[src/rtl/bnn_seq_pkg.sv]
// Shared types and defaults for the BNN frame sequencer.
package bnn_seq_pkg;

    localparam int unsigned DefaultRows    = 16;
    localparam int unsigned DefaultCols    = 16;
    localparam int unsigned DefaultClasses = 4;
    localparam int unsigned DefaultScoreW  = 7;

    typedef enum logic [1:0] {
        StLoad,
        StSettle,
        StArgmax,
        StOutput
    } state_e;

    typedef logic [DefaultCols-1:0]   row_t;
    typedef row_t [DefaultRows-1:0]   frame_t;
    typedef logic [DefaultScoreW-1:0] score_t;
    typedef score_t [DefaultClasses-1:0] scores_t;

    // Counter width that stays legal for a count of one.
    function automatic int unsigned cnt_width(input int unsigned n);
        return (n > 1) ? $clog2(n) : 1;
    endfunction

endpackage

[src/rtl/bnn_frame_sequencer_if.sv]
// Row input stream and result output handshake of the frame sequencer.
interface bnn_frame_sequencer_if
    import bnn_seq_pkg::*;
#(
    parameter int unsigned COLS      = DefaultCols,
    parameter int unsigned N_CLASSES = DefaultClasses,
    parameter int unsigned SCORE_W   = DefaultScoreW
) ();

    localparam int unsigned IdxW = cnt_width(N_CLASSES);

    logic                row_valid;
    logic                row_ready;
    logic [COLS-1:0]     row_data;
    logic                res_valid;
    logic                res_ready;
    logic [IdxW-1:0]     res_class;
    logic [SCORE_W-1:0]  res_score;

    // Environment side: supplies rows, consumes results.
    modport master (
        output row_valid, row_data, res_ready,
        input  row_ready, res_valid, res_class, res_score
    );

    // Sequencer side.
    modport slave (
        input  row_valid, row_data, res_ready,
        output row_ready, res_valid, res_class, res_score
    );

endinterface

[src/rtl/bnn_argmax_seq.sv]
// Captures a score vector and walks it one class per cycle to find the maximum.
module bnn_argmax_seq
    import bnn_seq_pkg::*;
#(
    parameter int unsigned N_CLASSES = DefaultClasses,
    parameter int unsigned SCORE_W   = DefaultScoreW,
    localparam int unsigned IdxW     = cnt_width(N_CLASSES)
) (
    input  logic                              clk_i,
    input  logic                              rst_ni,
    input  logic                              start_i,
    input  logic [N_CLASSES-1:0][SCORE_W-1:0] scores_i,
    output logic                              done_o,
    output logic [IdxW-1:0]                   res_idx_o,
    output logic [SCORE_W-1:0]                res_score_o
);

    logic [N_CLASSES-1:0][SCORE_W-1:0] score_q;
    logic [IdxW-1:0]    idx_q;
    logic [IdxW-1:0]    best_idx_q, best_idx_d;
    logic [SCORE_W-1:0] best_q, best_d;
    logic               run_q;
    logic               last;
    logic               take;

    // Strict-greater compare keeps the lowest index on ties.
    always_comb begin
        take       = score_q[idx_q] > best_q;
        best_d     = take ? score_q[idx_q] : best_q;
        best_idx_d = take ? idx_q : best_idx_q;
        last       = (idx_q == IdxW'(N_CLASSES - 1));
        done_o     = run_q & last;
    end

    // The final result is exposed alongside done_o so no extra cycle is spent.
    assign res_idx_o   = best_idx_d;
    assign res_score_o = best_d;

    // Score capture and per-class scan.
    always_ff @(posedge clk_i or negedge rst_ni) begin
        if (!rst_ni) begin
            score_q    <= '0;
            idx_q      <= '0;
            best_idx_q <= '0;
            best_q     <= '0;
            run_q      <= 1'b0;
        end else if (start_i) begin
            score_q    <= scores_i;
            idx_q      <= '0;
            best_idx_q <= '0;
            best_q     <= '0;
            run_q      <= 1'b1;
        end else if (run_q) begin
            best_q     <= best_d;
            best_idx_q <= best_idx_d;
            if (last) begin
                run_q <= 1'b0;
            end else begin
                idx_q <= idx_q + IdxW'(1);
            end
        end
    end

endmodule

[src/rtl/bnn_frame_sequencer.sv]
// Assembles an image frame for bnn_top, waits for it to settle, then reports the argmax.
module bnn_frame_sequencer
    import bnn_seq_pkg::*;
#(
    parameter int unsigned ROWS          = DefaultRows,
    parameter int unsigned COLS          = DefaultCols,
    parameter int unsigned N_CLASSES     = DefaultClasses,
    parameter int unsigned SCORE_W       = DefaultScoreW,
    parameter int unsigned SETTLE_CYCLES = 8
) (
    input  logic                              clk_i,
    input  logic                              rst_ni,
    bnn_frame_sequencer_if.slave              bus,
    output logic [ROWS-1:0][COLS-1:0]         frame_o,
    input  logic [N_CLASSES-1:0][SCORE_W-1:0] scores_i,
    output logic                              busy_o
);

    localparam int unsigned RowW    = cnt_width(ROWS);
    localparam int unsigned SettleW = cnt_width(SETTLE_CYCLES);
    localparam int unsigned IdxW    = cnt_width(N_CLASSES);

    state_e                    state_q;
    logic [RowW-1:0]           row_cnt_q;
    logic [SettleW-1:0]        settle_cnt_q;
    logic [ROWS-1:0][COLS-1:0] frame_q;
    logic                      row_ready_q;
    logic                      res_valid_q;
    logic [IdxW-1:0]           res_class_q;
    logic [SCORE_W-1:0]        res_score_q;
    logic                      busy_q;

    logic                      settle_done;
    logic                      am_done;
    logic [IdxW-1:0]           am_idx;
    logic [SCORE_W-1:0]        am_score;

    // Last settle cycle doubles as the score capture strobe.
    assign settle_done = (state_q == StSettle) &&
                         (settle_cnt_q == SettleW'(SETTLE_CYCLES - 1));

    bnn_argmax_seq #(
        .N_CLASSES (N_CLASSES),
        .SCORE_W   (SCORE_W)
    ) u_argmax (
        .clk_i       (clk_i),
        .rst_ni      (rst_ni),
        .start_i     (settle_done),
        .scores_i    (scores_i),
        .done_o      (am_done),
        .res_idx_o   (am_idx),
        .res_score_o (am_score)
    );

    // Frame FSM with registered handshake outputs.
    always_ff @(posedge clk_i or negedge rst_ni) begin
        if (!rst_ni) begin
            state_q      <= StLoad;
            row_cnt_q    <= '0;
            settle_cnt_q <= '0;
            frame_q      <= '0;
            row_ready_q  <= 1'b1;
            res_valid_q  <= 1'b0;
            res_class_q  <= '0;
            res_score_q  <= '0;
            busy_q       <= 1'b0;
        end else begin
            unique case (state_q)
                StLoad: begin
                    if (bus.row_valid && row_ready_q) begin
                        frame_q[row_cnt_q] <= bus.row_data;
                        busy_q             <= 1'b1;
                        if (row_cnt_q == RowW'(ROWS - 1)) begin
                            row_cnt_q    <= '0;
                            settle_cnt_q <= '0;
                            row_ready_q  <= 1'b0;
                            state_q      <= StSettle;
                        end else begin
                            row_cnt_q <= row_cnt_q + RowW'(1);
                        end
                    end
                end
                StSettle: begin
                    if (settle_done) begin
                        state_q <= StArgmax;
                    end else begin
                        settle_cnt_q <= settle_cnt_q + SettleW'(1);
                    end
                end
                StArgmax: begin
                    if (am_done) begin
                        res_valid_q <= 1'b1;
                        res_class_q <= am_idx;
                        res_score_q <= am_score;
                        state_q     <= StOutput;
                    end
                end
                StOutput: begin
                    if (bus.res_ready) begin
                        res_valid_q <= 1'b0;
                        busy_q      <= 1'b0;
                        row_ready_q <= 1'b1;
                        state_q     <= StLoad;
                    end
                end
                default: begin
                    state_q <= StLoad;
                end
            endcase
        end
    end

    assign frame_o       = frame_q;
    assign busy_o        = busy_q;
    assign bus.row_ready = row_ready_q;
    assign bus.res_valid = res_valid_q;
    assign bus.res_class = res_class_q;
    assign bus.res_score = res_score_q;

endmodule

[src/flat_wrapper.sv]
// flat-port wrapper written by rule: the top's interface ports become plain ports
module bnn_frame_sequencer_flat import bnn_seq_pkg::*;
#(
    parameter int unsigned ROWS          = DefaultRows,
    parameter int unsigned COLS          = DefaultCols,
    parameter int unsigned N_CLASSES     = DefaultClasses,
    parameter int unsigned SCORE_W       = DefaultScoreW,
    parameter int unsigned SETTLE_CYCLES = 8
)
  (clk_i, rst_ni, frame_o, scores_i, busy_o, bus_row_valid, bus_row_data, bus_res_ready, bus_row_ready, bus_res_valid, bus_res_class, bus_res_score);
  bnn_frame_sequencer_if #(.COLS(COLS), .N_CLASSES(N_CLASSES), .SCORE_W(SCORE_W)) bus_i ();
  input  logic clk_i;
  input  logic rst_ni;
  output logic [ROWS-1:0][COLS-1:0] frame_o;
  input  logic [N_CLASSES-1:0][SCORE_W-1:0] scores_i;
  output logic busy_o;
  input wire logic [$bits(bus_i.row_valid)-1:0] bus_row_valid;
  input wire logic [$bits(bus_i.row_data)-1:0] bus_row_data;
  input wire logic [$bits(bus_i.res_ready)-1:0] bus_res_ready;
  output wire logic [$bits(bus_i.row_ready)-1:0] bus_row_ready;
  output wire logic [$bits(bus_i.res_valid)-1:0] bus_res_valid;
  output wire logic [$bits(bus_i.res_class)-1:0] bus_res_class;
  output wire logic [$bits(bus_i.res_score)-1:0] bus_res_score;
  assign bus_i.row_valid = bus_row_valid;
  assign bus_i.row_data = bus_row_data;
  assign bus_i.res_ready = bus_res_ready;
  assign bus_row_ready = bus_i.row_ready;
  assign bus_res_valid = bus_i.res_valid;
  assign bus_res_class = bus_i.res_class;
  assign bus_res_score = bus_i.res_score;
  bnn_frame_sequencer #(.ROWS(ROWS), .COLS(COLS), .N_CLASSES(N_CLASSES), .SCORE_W(SCORE_W), .SETTLE_CYCLES(SETTLE_CYCLES)) u_core (.clk_i(clk_i), .rst_ni(rst_ni), .bus(bus_i), .frame_o(frame_o), .scores_i(scores_i), .busy_o(busy_o));
endmodule
[config.mk]
export PLATFORM = asap7
export DESIGN_NAME = bnn_frame_sequencer_flat
export DESIGN_NICKNAME = d
export VERILOG_FILES = /design/src/rtl/bnn_seq_pkg.sv /design/src/rtl/bnn_frame_sequencer_if.sv /design/src/rtl/bnn_argmax_seq.sv /design/src/rtl/bnn_frame_sequencer.sv /design/src/flat_wrapper.sv
export SDC_FILE = /design/constraint.sdc
export NUM_CORES = 1
export LEC_CHECK = 0
export ABC_AREA = 1
export CAP_MARGIN = 25
export CORE_ASPECT_RATIO = 0.75
export CORE_UTILIZATION = 40
export CORNER = WC
export DETAILED_ROUTE_END_ITERATION = 6
export DONT_BUFFER_PORTS = 1
export REMOVE_ABC_BUFFERS = 1
export SLEW_MARGIN = 20
export SYNTH_ARGS = -nofsm -noshare
export SYNTH_HDL_FRONTEND = slang
export SYNTH_HIERARCHICAL = 1
export SYNTH_MINIMUM_KEEP_SIZE = 0
export SYNTH_SLANG_ARGS = --single-unit
[constraint.sdc]
# times in ps, capacitances in fF
create_clock -name clk_i -period 610 [get_ports clk_i]
set_input_delay 122 -clock clk_i [delete_from_list [all_inputs] [get_ports clk_i]]
set_output_delay 122 -clock clk_i [all_outputs]
set_load 5 [all_outputs]
==> results of run 1 <==
-- worst max-delay path: stages (launching register included) --
cell	delay, ps
DFFASRHQNx1	104
BUFx6f	65
NOR2x1	43
INVx1	23
AOI21x1	22
NOR2x1	37
NOR2x1	27
AOI21x1	28
OAI21x1	20
AOI21x1	70
OAI21x1	32
NAND2x1	33
INVx1	17
AO21x1	32
-- area by class of cell --
type	instances	area [um2]	area share, %
multi-input combinational	966	97.1	35.9
tap	196	5.72	2.11
clock buffer	30	7.46	2.76
tie	317	13.9	5.13
sequential	317	120	44.4
inverter	342	15.1	5.60
timing repair buffer	95	10.0	3.71
clock inverter	5	0.875	0.323
-- cells in the mapped netlist, types with 4 or more instances --
cell	number	area, um2
AND3x1	164	14.3
OAI21x1	155	18.1
BUFx12f	4	1.05
NAND2x1	51	4.46
BUFx4f	7	0.816
AO21x1	79	6.91
OR3x1	9	0.787
INVx1	336	14.7
NOR2x2	5	0.729
AND2x2	11	0.962
NAND3x1	16	2.57
BUFx3	20	1.75
BUFx2	81	5.90
OR2x2	4	0.350
BUFx6f	15	2.19
NOR2x1	274	24.0
DFFASRHQNx1	317	120
AOI21x1	172	20.1
INVx2	4	0.233
NAND2x2	9	1.31
AOI22x1	5	0.729
-- metrics by stage --
stage / hold slack [ps] / TNS, ps / util (%)
detailed placement: 91.6 / 0 / 42.8
floorplan: 79.2 / -70214 / -
global placement: 91.7 / 0 / 42.7
CTS: -33.7 / 0 / 44.7
global route: 3.51 / 0 / 45.1
finish: 5.79 / 0 / 45.1
-- timing repair --
action                     CTS  global route
hold buffers                44             2
gates resized for setup      0             1
hold endpoints to repair   322            92
setup endpoints to repair    0             3
setup buffers                0             0
-- layout by cell type (no fill, tap or decap), drive strengths merged, types with 60 or more instances in the layout --
| master | Yosys | routed |
|---|---|---|
| OAI21 | 155 | 155 |
| NOR2 | 279 | 279 |
| INV | 342 | 346 |
| NAND2 | 60 | 60 |
| AOI21 | 172 | 172 |
| AND3 | 164 | 164 |
| BUF | 127 | 125 |
| TIEHI | 2 | 317 |
| DFFASRHQN | 317 | 317 |
| AO21 | 79 | 79 |
-- worst max-delay path by stage --
stage	slack (ps)	depth (start not counted)	end	from
2_1_floorplan	-636	5	u_core/frame_o[208]	u_core/row_cnt_q[1]
3_3_place_gp	48	11	u_core/bus.res_score[3]	u_core/u_argmax/idx_q[0]
3_5_place_dp	37	11	u_core/bus.res_class[1]	u_core/u_argmax/idx_q[0]
4_1_cts	29	11	u_core/bus.res_score[2]	u_core/u_argmax/idx_q[0]
5_1_grt	3	13	u_core/bus.res_score[2]	u_core/u_argmax/idx_q[0]
6_report	31	13	u_core/bus.res_score[2]	u_core/u_argmax/idx_q[0]
-- registers in the layout, indices dropped and copies added (netlist names) --
signal / flops
u_core/busy_o: 1
u_core/settle_cnt_q: 3
u_core/bus.res_score: 7
u_core/u_argmax/score_q: 28
u_core/bus.res_valid: 1
u_core/bus.res_class: 2
u_core/row_cnt_q: 4
u_core/bus.row_ready: 1
u_core/u_argmax/best_q: 7
u_core/u_argmax/idx_q: 2
u_core/u_argmax/best_idx_q: 2
u_core/state_q: 2
u_core/u_argmax/run_q: 1
u_core/frame_o: 256
-- layer usage --
layer	GRT usage, %	vias to the layer above
M7	0	-
M6	0	0
M5	1.79	2
M4	4.51	226
M3	18.5	889
M2	21.2	8894
M1	-	5713
-- power by group --
group / switching, mW / internal, mW
Clock: 0.180 / 0.204
Combinational: 0.0292 / 0.00513
Sequential: 0 / 0.270
-- logic make-up after synthesis --
logic type	after synthesis
AO/OA/AOI/OAI	417
XOR/XNOR	3
buffers and inverters	469
flip-flops	317
other	2
AND/OR/NAND/NOR	546
==> impl_metrics.json, run 1 <==
{
  "syn_area_um2": 244,
  "routedWlPerCell_um": 2.52,
  "critical_path.max_fanout": 28,
  "drtIter0Drc": 260,
  "reg2reg_slack_ps": 31,
  "setup_viol_count_final": 0,
  "root_buffer": "BUFx8",
  "fmax_ghz": 1.73,
  "hold_violations": 0,
  "wl_m2_mm": 2.14,
  "start_kind": "flip-flop",
  "reg2reg_depth": 13,
  "max_cap_violations": 0,
  "first_pass_iters": 4,
  "post_synth_xor_area_fraction_pct": 0.197,
  "r2r-start": "u_core/u_argmax/idx_q[0]",
  "yosysWarnings": 34,
  "seq_area_frac_synth_pct": 49.2,
  "grt_max_degree": 318,
  "postSynth.asyncResetShare_pct": 100,
  "power_leakage_nw": 2890,
  "violations": "max-slew violations",
  "die_h_um": 23.4,
  "cts_max_path_buffers": 3,
  "io_buffers": 0,
  "nets": 2107,
  "dr_wl_m4_um": 658,
  "htree_levels": 1,
  "wl_mm": 5.72,
  "grt_usage_pct": 9.35,
  "placed_cell_area_um2": 256,
  "viasPerCell": 6.93,
  "dr.max_layer_used": "M6",
  "antennaDiodeCount": 0,
  "nFillCells": 3034,
  "yosys.area_share.adder_pct": 0,
  "placedCellCount": 2179,
  "synth-compound-area-share_pct": 19.1,
  "rsz0062_at_grt": "false",
  "p_per_area_nw_per_um2": 2550,
  "ant_nets": 0,
  "clk_latency_ps": 131,
  "r2r_end": "u_core/bus.res_score[2]",
  "grt_pass1_vias": 14000,
  "syn2layout_area_growth_pct": 10.7,
  "drive_above_1_share_pct": 8.45,
  "critPathKind": "flip-flop to flip-flop",
  "dieArea_um2": 714,
  "fin_total_pwr_mw": 0.690,
  "gp_congestion": 0.561,
  "clkTransAtPathRegs_ps": 24,
  "crit_required_ps": 723,
  "dpl_worst_slack_ps": 37.4,
  "grt_pass1_wl_mm": 8.47,
  "period_share_pct": 94.9,
  "drv_slew": 58,
  "tightest_slew_ps": 397,
  "hp-class": "input pin to flip-flop",
  "avgSynthCellArea_um2": 0.139,
  "ios": 316,
  "ys_types": 32,
  "grt_overflow_total": 0,
  "status": "complete, but fails checks",
  "drc": 0,
  "synth_comb_area_leader": "simple AND/OR/NAND/NOR gates",
  "vdd_ir_drop_max_uv": 1440,
  "hp-start": "bus_res_ready",
  "whs_endpoint": "u_core/bus.row_ready",
  "vias": 15700,
  "place.detailed.hpwl_mm": 3.98,
  "cp.arrival_ps": 692,
  "routed-wl-m3_mm": 2.71,
  "chipWidth_um": 30.5,
  "core_area_um2": 599,
  "fp-row-count": 78,
  "cts-buffers-inserted": 20,
  "cts.sinks": 317,
  "final_cell_area_um2": 270,
  "fin_crit_ps": 579,
  "ys_ff_latch": 317,
  "syn_inst": 1754,
  "synth-simple-area-share_pct": 20.5,
  "endpoint_kind": "flip-flop",
  "cts_tree": "done",
  "maxSlewHeadroom_pct": -24.2,
  "finClkSkew_ps": 15.0,
  "instances_no_fill": 2268,
  "setup_slack_ps": 31.2,
  "min_path_cells": 2,
  "ys.flop_type": "DFFASRHQNx1",
  "start_util_pct": 40.7
}
Note: power is estimated with default switching activity, not from simulation.
==> run 2, diff against run 1 <==
CTS_BUF_LIST = BUFx4_ASAP7_75t_R   (was default)
clock period = 540 ps   (was 610 ps; I/O delays follow)
==> run 2 against run 1 <==
Against the previous run:
- the run ends with max-slew violations, negative setup slack unresolved
- die area did not move
- setup slack got worse by 32 ps
- sequential share of layout area fell by 1.6 points
- power rose by 12%
- design area rose by 3.7%
- critical path type unchanged
- critical endpoint unchanged
- largest power group unchanged
- highest routed layer unchanged
==> impl_metrics.json, run 2 (synthesis gave the netlist of run 1 again) <==
{
  "r2r-start": "u_core/u_argmax/idx_q[0]",
  "setup_slack_ps": -1.25,
  "largest_register_ff_count": 256,
  "p_per_area_nw_per_um2": 2750,
  "grt_pass1_wl_mm": 8.83,
  "violations": "max-slew violations, negative setup slack",
  "grt_overflow_total": 0,
  "max_cap_violations": 0,
  "hp-start": "bus_row_data[13]",
  "fin_setup_tns_ps": -1.25,
  "core_area_um2": 599,
  "critPathKind": "flip-flop to flip-flop",
  "multi_input_area_um2": 97.6,
  "clkTransAtPathRegs_ps": 27,
  "grt_max_degree": 142,
  "wl_mm": 5.92,
  "setup_viol_count_final": 1,
  "first_pass_iters": 3,
  "reg2reg_slack_ps": -1,
  "finClkSkew_ps": 13.0,
  "dr_wl_m4_um": 708,
  "crit_required_ps": 663,
  "drc": 0,
  "maxSlewHeadroom_pct": -6.42,
  "vias": 16600,
  "min_path_cells": 3,
  "chipWidth_um": 30.5,
  "fp-row-count": 78,
  "layout_commonest_cell": "INVx1",
  "ant_nets": 0,
  "cts_max_path_buffers": 3,
  "fmax_ghz": 1.85,
  "dpl_worst_slack_ps": -20.7,
  "post-route-util_pct": 46.8,
  "start_kind": "flip-flop",
  "hold_violations": 0,
  "endpoint_kind": "flip-flop",
  "hp-class": "input pin to flip-flop",
  "drv_slew": 30,
  "syn2layout_area_growth_pct": 14.8,
  "tightest_slew_ps": 341,
  "grt_pass1_vias": 14800,
  "grt_usage_pct": 9.81,
  "seq_area_um2": 120,
  "fin_crit_ps": 541,
  "drtIter0Drc": 320,
  "reg2reg_depth": 13,
  "start_util_pct": 40.7,
  "rsz0062_at_grt": "true",
  "cts-buffers-inserted": 56,
  "io_buffers": 0,
  "routedWlPerCell_um": 2.42,
  "cts.sinks": 317,
  "status": "complete, but fails checks",
  "r2r_end": "u_core/bus.res_score[2]",
  "fin_total_pwr_mw": 0.772,
  "place.detailed.hpwl_mm": 4.04,
  "nFillCells": 3044,
  "dieArea_um2": 714,
  "period_share_pct": 100,
  "hold_slack_ps": 19.8,
  "htree_levels": 2,
  "die_h_um": 23.4,
  "power_leakage_nw": 3040,
  "nets": 2261,
  "antennaDiodeCount": 0,
  "drive_above_1_share_pct": 15.9,
  "root_buffer": "BUFx4",
  "cts_tree": "done",
  "wl_m2_mm": 2.23,
  "viasPerCell": 6.81,
  "routed-wl-m3_mm": 2.72,
  "whs_endpoint": "u_core/frame_o[189]",
  "cp.arrival_ps": 664,
  "layout_common_cells": "INVx1, DFFASRHQNx1, TIEHIx1",
  "clk_latency_ps": 153,
  "gp_congestion": 0.556,
  "vdd_ir_drop_max_uv": 1150,
  "ios": 316,
  "critical_path.max_fanout": 8
}
-- run 2: cell type report --
class,instances,share of cell area [%]
Clock buffer,85,3.09
Clock inverter,7,0.172
Inverter,342,5.43
Multi-Input combinational cell,966,34.8
Sequential cell,317,42.9
Tap cell,196,2.04
Tie cell,317,4.94
Timing Repair Buffer,213,6.68
-- run 2: worst max-delay path: stages (launching register included) --
cell and delay [ps]:
DFFASRHQNx1 95, BUFx6f 41, BUFx4f 40, NAND2x1 22
AND3x4 48, NOR2x2 18, NAND2x1 25, NAND2x1 25
NOR3x1 37, NAND2x2 46, NAND3x1 45, NAND2x1 25
INVx1 15, AO21x1 26
-- run 2: worst max path at each step --
stage                     cells past startpoint                       to                startpoint  slack, ps
final                                        13  u_core/bus.res_score[2]  u_core/u_argmax/idx_q[0]         -1
after global routing                         13  u_core/bus.res_score[2]  u_core/u_argmax/idx_q[0]        -19
after CTS                                    13  u_core/bus.res_score[5]  u_core/u_argmax/idx_q[0]          1
after detailed placement                     13  u_core/bus.res_class[0]  u_core/u_argmax/idx_q[0]        -21
after global placement                       13  u_core/bus.res_score[3]  u_core/u_argmax/idx_q[0]        -12
after floorplan                               5      u_core/frame_o[208]       u_core/row_cnt_q[1]       -706
-- run 2: stage by stage --
step	cells	instance area, um2
6_report	2443	280
2_1_floorplan	1942	246
3_5_place_dp	2201	259
5_1_grt	2443	280
4_1_cts	2418	278
3_3_place_gp	2197	258
-- run 2: power breakdown --
group | total, mW | internal [mW] | leakage (nW) | switching [mW]
Clock | 0.420 | 0.222 | 147 | 0.199
Combinational | 0.0473 | 0.0103 | 2300 | 0.0347
Sequential | 0.304 | 0.304 | 595 | 0
-- run 2: repair_timing --
action	4_1_cts	5_1_grt
setup endpoints to repair	16	15
setup buffers	5	3
pin swaps	4	30
endpoints found under the hold margin	366	21
hold buffers	120	19
cloned	1	0
-- run 2: per-layer routing --
metal | vias up | global-route usage, % | part of all wire [%]
M1 | 6042 | - | -
M5 | 2 | 2.66 | 4.4
M6 | 0 | 0 | 0.017
M3 | 948 | 18.5 | 46
M7 | - | 0 | 0
M2 | 9351 | 22.5 | 38
M4 | 290 | 4.87 | 12
==> run 3, diff against run 2 <==
SKIP_LAST_GASP = 1   (was default)
==> run 3 against run 2 <==
Against the previous run:
- the flow still finishes with violations (max-slew violations, negative setup slack)
- count of clock-buffer cells in the layout stayed put
- critical path depth stayed put
- hold slack worse by 0.098 ps
- largest cell class unchanged
- critical path type unchanged
- largest power group unchanged
==> impl_metrics.json, run 3 (synthesis gave the netlist of run 1 again) <==
{
  "fin_setup_tns_ps": -1.88,
  "rsz0062_at_grt": "true",
  "drtIter0Drc": 313,
  "combinationalPowerShare_pct": 6.1,
  "first_pass_iters": 3,
  "critical_path.max_fanout": 8,
  "dr.max_layer_used": "M6",
  "crit_slowest_cell": "DFFASRHQNx1",
  "drive_above_1_share_pct": 15.9,
  "p_sw_share_pct": 30.2,
  "grt_overflow_total": 0,
  "vdd_ir_drop_max_uv": 1150,
  "ant_nets": 0,
  "whs_endpoint": "u_core/frame_o[189]",
  "viasPerCell": 6.81,
  "setup_viol_count_final": 1,
  "root_buffer": "BUFx4",
  "reg2reg_depth": 13,
  "wl_mm": 5.92,
  "max_cap_violations": 0,
  "violations": "max-slew violations, negative setup slack",
  "start_kind": "flip-flop",
  "path_cells": "BUFx6f > BUFx4f > NAND2x1 > AND3x4 > NOR2x2 > NAND2x1 > NAND2x1 > NOR3x1 > NAND2x2 > NAND3x1 > NAND2x1 > INVx1 > AO21x1",
  "cts-buffers-inserted": 56,
  "place.detailed.hpwl_mm": 4.04,
  "htree_levels": 2,
  "dieArea_um2": 714,
  "vias": 16600,
  "fmax_ghz": 1.85,
  "core_area_um2": 599,
  "syn2layout_area_growth_pct": 14.8,
  "fin_crit_ps": 542,
  "chipWidth_um": 30.5,
  "hold_violations": 0,
  "routedWlPerCell_um": 2.42,
  "finClkSkew_ps": 13.0,
  "ios": 316,
  "clk_latency_ps": 153,
  "layout_common_cells": "INVx1, DFFASRHQNx1, TIEHIx1",
  "routed-wl-m3_mm": 2.72,
  "placed_cell_area_um2": 259,
  "cts.sinks": 317,
  "clkPwrFrac_pct": 54.4,
  "post-route-util_pct": 46.8,
  "hp-start": "bus_row_data[13]",
  "critPathKind": "flip-flop to flip-flop",
  "die_h_um": 23.4,
  "tightest_slew_ps": 341,
  "grt_usage_pct": 9.81,
  "grt_pass1_vias": 14800,
  "cp.arrival_ps": 665,
  "wl_m2_mm": 2.23,
  "power_leakage_nw": 3040,
  "drc": 0,
  "status": "complete, but fails checks",
  "dr_wl_m4_um": 706,
  "final_cell_area_um2": 280,
  "reg2reg_slack_ps": -2,
  "r2r-start": "u_core/u_argmax/idx_q[0]",
  "hp-class": "input pin to flip-flop",
  "layout_commonest_cell": "INVx1",
  "largest_register_ff_count": 256,
  "drv_slew": 30,
  "cts_max_path_buffers": 3,
  "power.switching_mw": 0.233,
  "fp-row-count": 78,
  "antennaDiodeCount": 0,
  "seqPwrFrac_pct": 39.4,
  "p_per_area_nw_per_um2": 2750,
  "path_buf_inv": 3,
  "max_stage_delay_ps": 95,
  "endpoint_kind": "flip-flop",
  "r2r_end": "u_core/bus.res_score[2]",
  "setup_slack_ps": -1.88,
  "critPathTopFamily": "simple AND/OR/NAND/NOR gates",
  "min_path_cells": 3,
  "start_util_pct": 40.7,
  "crit_top_cell": "NAND2x1",
  "p_int_mw": 0.536,
  "crit_required_ps": 663,
  "gp_congestion": 0.556,
  "cts_tree": "done",
  "grt_pass1_wl_mm": 8.83,
  "io_buffers": 0,
  "maxSlewHeadroom_pct": -6.45,
  "period_share_pct": 100,
  "clkTransAtPathRegs_ps": 27,
  "nets": 2261,
  "grt_max_degree": 142
}
==> run 3: cell counts in the layout (fill, tap and decap cells not counted) <==
No cell type changed its count.
==> run 3: how the worst max path moves through the flow <==
stage,startpoint,endpoint,slack (ps),cells after the start
2_1_floorplan,u_core/row_cnt_q[1],u_core/frame_o[208],-706,5
3_3_place_gp,u_core/u_argmax/idx_q[0],u_core/bus.res_score[3],-12,13
3_5_place_dp,u_core/u_argmax/idx_q[0],u_core/bus.res_class[0],-21,13
4_1_cts,u_core/u_argmax/idx_q[0],u_core/bus.res_score[5],1,13
5_1_grt,u_core/u_argmax/idx_q[0],u_core/bus.res_score[2],-19,13
6_report,u_core/u_argmax/idx_q[0],u_core/bus.res_score[2],-2,13
==> run 3: cell type report <==
type | instances | area (um2)
Clock inverter | 7 | 0.481
Tap cell | 196 | 5.72
Inverter | 342 | 15.2
Clock buffer | 85 | 8.68
Multi-Input combinational cell | 966 | 97.6
Sequential cell | 317 | 120
Tie cell | 317 | 13.9
Fill cell | 3044 | 319
Timing Repair Buffer | 213 | 18.7
==> run 3: timing repair <==
action                                  4_1_cts  5_1_grt
gates cloned                                  1        0
endpoints found under the setup margin       16       15
hold endpoints to repair                    366       21
setup buffers                                 5        3
pin swaps                                     4       29
hold buffers                                120       19
==> run 3: tightest hold or removal path, cell delays in order <==
cell,delay (ps)
BUFx2,26
INVx1,37
OAI21x1,21
==> run 3: layer usage <==
layer / GRT usage (%) / vias to the layer above
M1: - / 6042
M2: 22.5 / 9364
M3: 18.5 / 946
M4: 4.87 / 290
M5: 2.66 / 2
M6: 0 / 0
M7: 0 / -
==> run 3: power groups by stage <==
stage / clock network (mW) / logic, mW / registers (mW)
final: 0.420 / 0.0473 / 0.304
after global placement: 0 / 0.0231 / 0.313
after global routing: 0.450 / 0.0507 / 0.304
after CTS: 0.426 / 0.0438 / 0.304
after detailed placement: 0 / 0.0338 / 0.313
after floorplan: 0 / 0.0203 / 0.313
==> run 3: through the flow <==
| step | hold WS (ps) | power, mW | worst slack (ps) | std cells |
|---|---|---|---|---|
| after global placement | 91.2 | 0.336 | -12.2 | 2197 |
| after floorplan | 65.2 | 0.333 | -706 | 1942 |
| after CTS | 0.0305 | 0.775 | 0.962 | 2418 |
| final | 19.7 | 0.772 | -1.88 | 2443 |
| after detailed placement | 81.4 | 0.346 | -20.7 | 2201 |
| after global routing | 2.60 | 0.805 | -19.1 | 2443 |
